--- src/rtl/data_mem_arbiter.sv ---
// data_mem_arbiter: two-port arbiter sequencing issue/capture/respond accesses to the data memory map.
// Define MM_RANGE_CHECK_EN to reject addresses at or above 0x0860 with err instead of forwarding them.
module data_mem_arbiter #(
    parameter int ADDR_W       = 16,
    parameter int STARVE_LIMIT = 4
) (
    input  logic              clk,
    input  logic              rst_n,
    input  logic              a_req,
    input  logic              a_we,
    input  logic [ADDR_W-1:0] a_addr,
    input  logic [7:0]        a_wdata,
    output logic              a_gnt,
    output logic              a_ack,
    output logic [7:0]        a_rdata,
    input  logic              b_req,
    input  logic              b_we,
    input  logic [ADDR_W-1:0] b_addr,
    input  logic [7:0]        b_wdata,
    output logic              b_gnt,
    output logic              b_ack,
    output logic [7:0]        b_rdata,
    output logic              err,
    output logic [ADDR_W-1:0] mm_addr,
    output logic              mm_we,
    output logic [7:0]        mm_data_in,
    output logic              mm_io_only,
    input  logic [7:0]        mm_q
);
    typedef enum logic [1:0] {IDLE, ISSUE, CAPTURE, RESP} state_t;
    state_t state_q, state_d;
    logic owner_q, we_q, io_q, oor_q;
    logic [7:0] wdata_q, rdata_q;
    logic [ADDR_W-1:0] mm_addr_q, sel_addr;
    logic [3:0] starve_q, starve_d;
    logic grant, b_win, is_io, oor_d, issue, resp;
    logic [7:0] rdata;

    assign grant    = (state_q == IDLE) && (a_req || b_req);
    assign b_win    = b_req && (!a_req || starve_q >= 4'(STARVE_LIMIT));
    assign sel_addr = b_win ? b_addr : a_addr;
    assign is_io    = (sel_addr >= ADDR_W'(32'h20)) && (sel_addr < ADDR_W'(32'h60));
`ifdef MM_RANGE_CHECK_EN
    assign oor_d = sel_addr >= ADDR_W'(32'h860);
`else
    assign oor_d = 1'b0;
`endif

    always_ff @(posedge clk) begin
        if (!rst_n) state_q <= IDLE;
        else        state_q <= state_d;
    end

    always_comb begin
        state_d = (state_q == IDLE)    ? (grant ? ISSUE : IDLE) :
                  (state_q == ISSUE)   ? CAPTURE :
                  (state_q == CAPTURE) ? RESP : IDLE;
    end

    // Counter only moves in IDLE; it tracks consecutive B losses while both request.
    always_comb begin
        starve_d = starve_q;
        if (state_q == IDLE)
            starve_d = (a_req && b_req && !b_win) ? ((starve_q == 4'hF) ? starve_q : starve_q + 4'd1) : 4'd0;
    end

    always_ff @(posedge clk) begin
        if (!rst_n) begin
            owner_q   <= 1'b0;
            we_q      <= 1'b0;
            io_q      <= 1'b0;
            oor_q     <= 1'b0;
            wdata_q   <= 8'h00;
            rdata_q   <= 8'h00;
            mm_addr_q <= '0;
            starve_q  <= 4'd0;
        end else begin
            starve_q <= starve_d;
            if (grant) begin
                owner_q   <= b_win;
                we_q      <= b_win ? b_we : a_we;
                wdata_q   <= b_win ? b_wdata : a_wdata;
                io_q      <= is_io;
                oor_q     <= oor_d;
                mm_addr_q <= is_io ? sel_addr - ADDR_W'(32'h20) : sel_addr;
            end
            if (state_q == CAPTURE) rdata_q <= mm_q;
        end
    end

    assign issue = state_q == ISSUE;
    assign resp  = state_q == RESP;
    assign rdata = oor_q ? 8'hFF : (we_q ? 8'h00 : rdata_q);

    always_comb begin
        a_gnt      = grant && !b_win;
        b_gnt      = grant && b_win;
        a_ack      = resp && !owner_q;
        b_ack      = resp && owner_q;
        a_rdata    = (resp && !owner_q) ? rdata : 8'h00;
        b_rdata    = (resp && owner_q) ? rdata : 8'h00;
        err        = resp && oor_q;
        mm_addr    = mm_addr_q;
        mm_we      = issue && we_q && !oor_q;
        mm_data_in = issue ? wdata_q : 8'h00;
        mm_io_only = issue && io_q;
    end
endmodule

--- config.mk ---
export PLATFORM = asap7
export DESIGN_NAME = data_mem_arbiter
export DESIGN_NICKNAME = d
export VERILOG_FILES = /design/src/rtl/data_mem_arbiter.sv
export SDC_FILE = /design/constraint.sdc
export NUM_CORES = 1
export LEC_CHECK = 0
export BUFFER_PORTS_ARGS = -buffer_cell BUFx2_ASAP7_75t_R
export CAP_MARGIN = 20
export CORE_MARGIN = 1
export CORE_UTILIZATION = 50
export CORNER = TC
export CTS_BUF_LIST = BUFx8_ASAP7_75t_R
export DETAILED_ROUTE_END_ITERATION = 6
export GPL_TIMING_DRIVEN = 0
export PLACE_DENSITY = 0.83
export SLEW_MARGIN = 10
export SYNTH_ARGS = -nofsm -noshare
export SYNTH_HDL_FRONTEND = slang
export SYNTH_SLANG_ARGS = --single-unit
--- constraint.sdc ---
# times in ps, capacitances in fF
create_clock -name clk -period 320 [get_ports clk]
set_input_delay 32 -clock clk [delete_from_list [all_inputs] [get_ports clk]]
set_output_delay 32 -clock clk [all_outputs]
set_load 1 [all_outputs]
==> flow_summary.ini <==
[timing]
rsz0062_at_grt = no
slew_headroom_pct = 61.29
hold_slack_ps = 15.82
finClkSkew_ps = 1.850
finalCritPeriodShare_pct = 94.04
fin_crit_ps = 300.9
setup_viol = 0
hold_viol_final = 0
tns_ps = 0
worstMarginPinSlew_ps = 123.9
max_freq_ghz = 3.323
slew_viol_final = 0

[route]
drt-wirelength-per-cell_microns = 1.734
drc = 0
vias = 2843
final_antenna_net_count = 0
drt_wl_total_microns = 775
first_iter_violations = 51
first_pass_iters = 2
viasPerCell = 6.360

[worst_hold_path]
whs_endpoint = rdata_q[0]$_SDFFE_PN0P_
hold_path.startpoint = mm_q[0]
whs_path_depth = 2
hold_path_class = in -> reg

[clock_tree]
cts_setup_buffers = 0
htree_levels = 2
cts.clk_slew.worst_paths_ps = 16
clk_latency_ps = 47
ctsRootBufferMaster = BUFx8
cts_resized = 0
cts_buffers = 5
cts_tree = built
cts_hold_buffers = 0
cts_max_path_buffers = 2
cts.sinks = 40

[floorplan]
start_util_pct = 51.91
fp.dieW_microns = 10.09
ios = 109
die-area_sq_um = 101.7
core_sq_um = 63.00
rows = 29
floorplan.die.height_microns = 10.09

[synth]
synth_common_cells = DFFHQNx1, OA211x2, AND3x1
synth_comb_area_leader = simple AND/OR/NAND/NOR gates
synth_nets = 336
synth.area.top_cells = DFFHQNx1, OA211x2, AND3x1, NOR2x1, NAND2x1
ys_async_sr_fraction_pct = 0
yosysMostFrequentCell = DFFHQNx1
ys_warn_count = 1
synth-simple-area-share_pct = 30.90
syn_area_per_cell_sq_um = 0.1194
ys.flop_type = DFFHQNx1
yosys.area.top_type_share_pct = 35.67
yosysSeqAreaShare_pct = 35.67
synthCells = 274
yosysTopAreaCell = DFFHQNx1
synth_seq_cells = 40
synth_compound_area_share_pct = 24.16
synth.distinct_cells = 25
synth_area_sq_um = 32.70
synth_fa_ha_area_share_pct = 0
synth_xor_area_share_pct = 0.9808

[finish]
fin_nets = 450
multiInputGateArea_sq_um = 18.39
drive_gt1_share_pct = 50.64
fill_cells = 381
area_delta_synth_final_pct = 32.41
regArea_sq_um = 11.66
antennaDiodeCount = 0

[global_routing]
grt_max_degree = 13
grt_use_total_pct = 9.140
grt_pass1_wl_microns = 1186
grt-ovfl-total = 0
grt_pass1_vias = 2755

[power]
peakVddDrop_mv = 2.471
power_density_mw_per_mm2 = 10070
leakage_nw = 37.30

[placement]
place.gp.congestion = 0.5135
port_buffers = 107
dp_hpwl_microns = 629.6

[critical_path]
ff2ff_path_depth = 6
endpoint_kind = primary output
crit_type = reg -> out
startpoint_type = flip-flop
r2r_start = state_q[1]$_SDFF_PP0_
r2r_end = wdata_q[2]$_SDFFE_PN0P_
crit_fanout = 10
cp.arrival_ps = 269
cp_data_required_time_ps = 288
regToRegSetupSlack_ps = 78

[run_status]
outcome = finished clean

[flow_run]
drv_cap = 0
==> flip-flops by register name (all words and copies together), names as in the netlist <==
register  count
io_q          1
mm_addr      16
owner_q       1
rdata_q       8
starve_q      3
state_q       2
wdata_q       8
we_q          1
==> how the worst max path moves through the flow <==
| stage | from | to | slack (ps) | cells after the start |
|---|---|---|---|---|
| finish | starve_q[2]$_SDFFE_PN0P_ | a_gnt | 19 | 5 |
| floorplan | starve_q[2]$_SDFFE_PN0P_ | mm_addr[10]$_SDFFE_PN0P_ | 91 | 5 |
| global placement | starve_q[2]$_SDFFE_PN0P_ | a_gnt | 57 | 5 |
| CTS | starve_q[2]$_SDFFE_PN0P_ | a_gnt | 1 | 5 |
| detailed placement | starve_q[2]$_SDFFE_PN0P_ | a_gnt | 54 | 5 |
| global route | starve_q[2]$_SDFFE_PN0P_ | a_gnt | 9 | 5 |
==> power breakdown <==
part | leakage, nW | total [mW] | internal [mW] | switching [mW]
Clock | 1.35 | 0.107 | 0.0559 | 0.0511
Combinational | 27.0 | 0.138 | 0.0734 | 0.0642
Sequential | 9.01 | 0.191 | 0.179 | 0.0126
Total | 37.3 | 0.436 | 0.308 | 0.128
==> placed cells by master (no fill, tap or decap), types with 2 or more instances in the layout <==
cell / n
OR2x2: 16
AOI21x1: 3
OA21x2: 6
NAND2x1: 23
AND2x2: 5
AND3x1: 30
OR5x1: 2
AND4x1: 2
OR3x1: 3
AO21x1: 23
NOR2x1: 29
BUFx2: 123
OAI21x1: 3
XNOR2x2: 2
BUFx8: 5
DFFHQNx1: 40
BUFx3: 3
AO221x1: 2
OA211x2: 32
INVx1: 26
OR4x1: 3
==> layout make-up <==
cell class,count,share of cell area (%)
multi-input combinational,188,42.46
tap,58,3.906
timing repair buffer,107,18.01
tie,1,0.1010
inverter,25,2.525
sequential,40,26.94
clock buffer,5,2.020
buffer,20,3.636
clock inverter,3,0.4040
==> through the flow <==
stage               setup WS [ps]  area, sq um  power, mW  instances  utilization, %
finish                      19.08        43.30     0.4361        447           68.73
global route                8.897        43.30     0.4476        447           68.73
CTS                         1.171        43.24     0.4360        447           68.64
detailed placement          53.82        42.19     0.3337        439           66.98
global placement            57.07        42.19     0.3324        439           66.98
floorplan                   91.06        32.70     0.2939        274               -
==> cell families after synthesis <==
| family | after synthesis |
|---|---|
| simple gates | 114 |
| compound gates | 72 |
| buf+inv | 45 |
| flops | 40 |
| xor+xnor | 2 |
| other cells | 1 |
==> critical path: stages, from the launching register on <==
cell and delay [ps]:
DFFHQNx1 68, NAND2x2 38, NAND2x1 33, BUFx3 36
AND2x2 24, BUFx2 19
==> per-layer routing <==
layer	vias to the layer above	wire, microns	track usage [%]
M3	183	337	17.51
M4	56	94	4.015
M6	0	0	0
M7	-	0	0
M1	1164	-	-
M2	1440	283	19.06
M5	0	59	4.353
No activity file was read; power rests on OpenSTA's default activity.
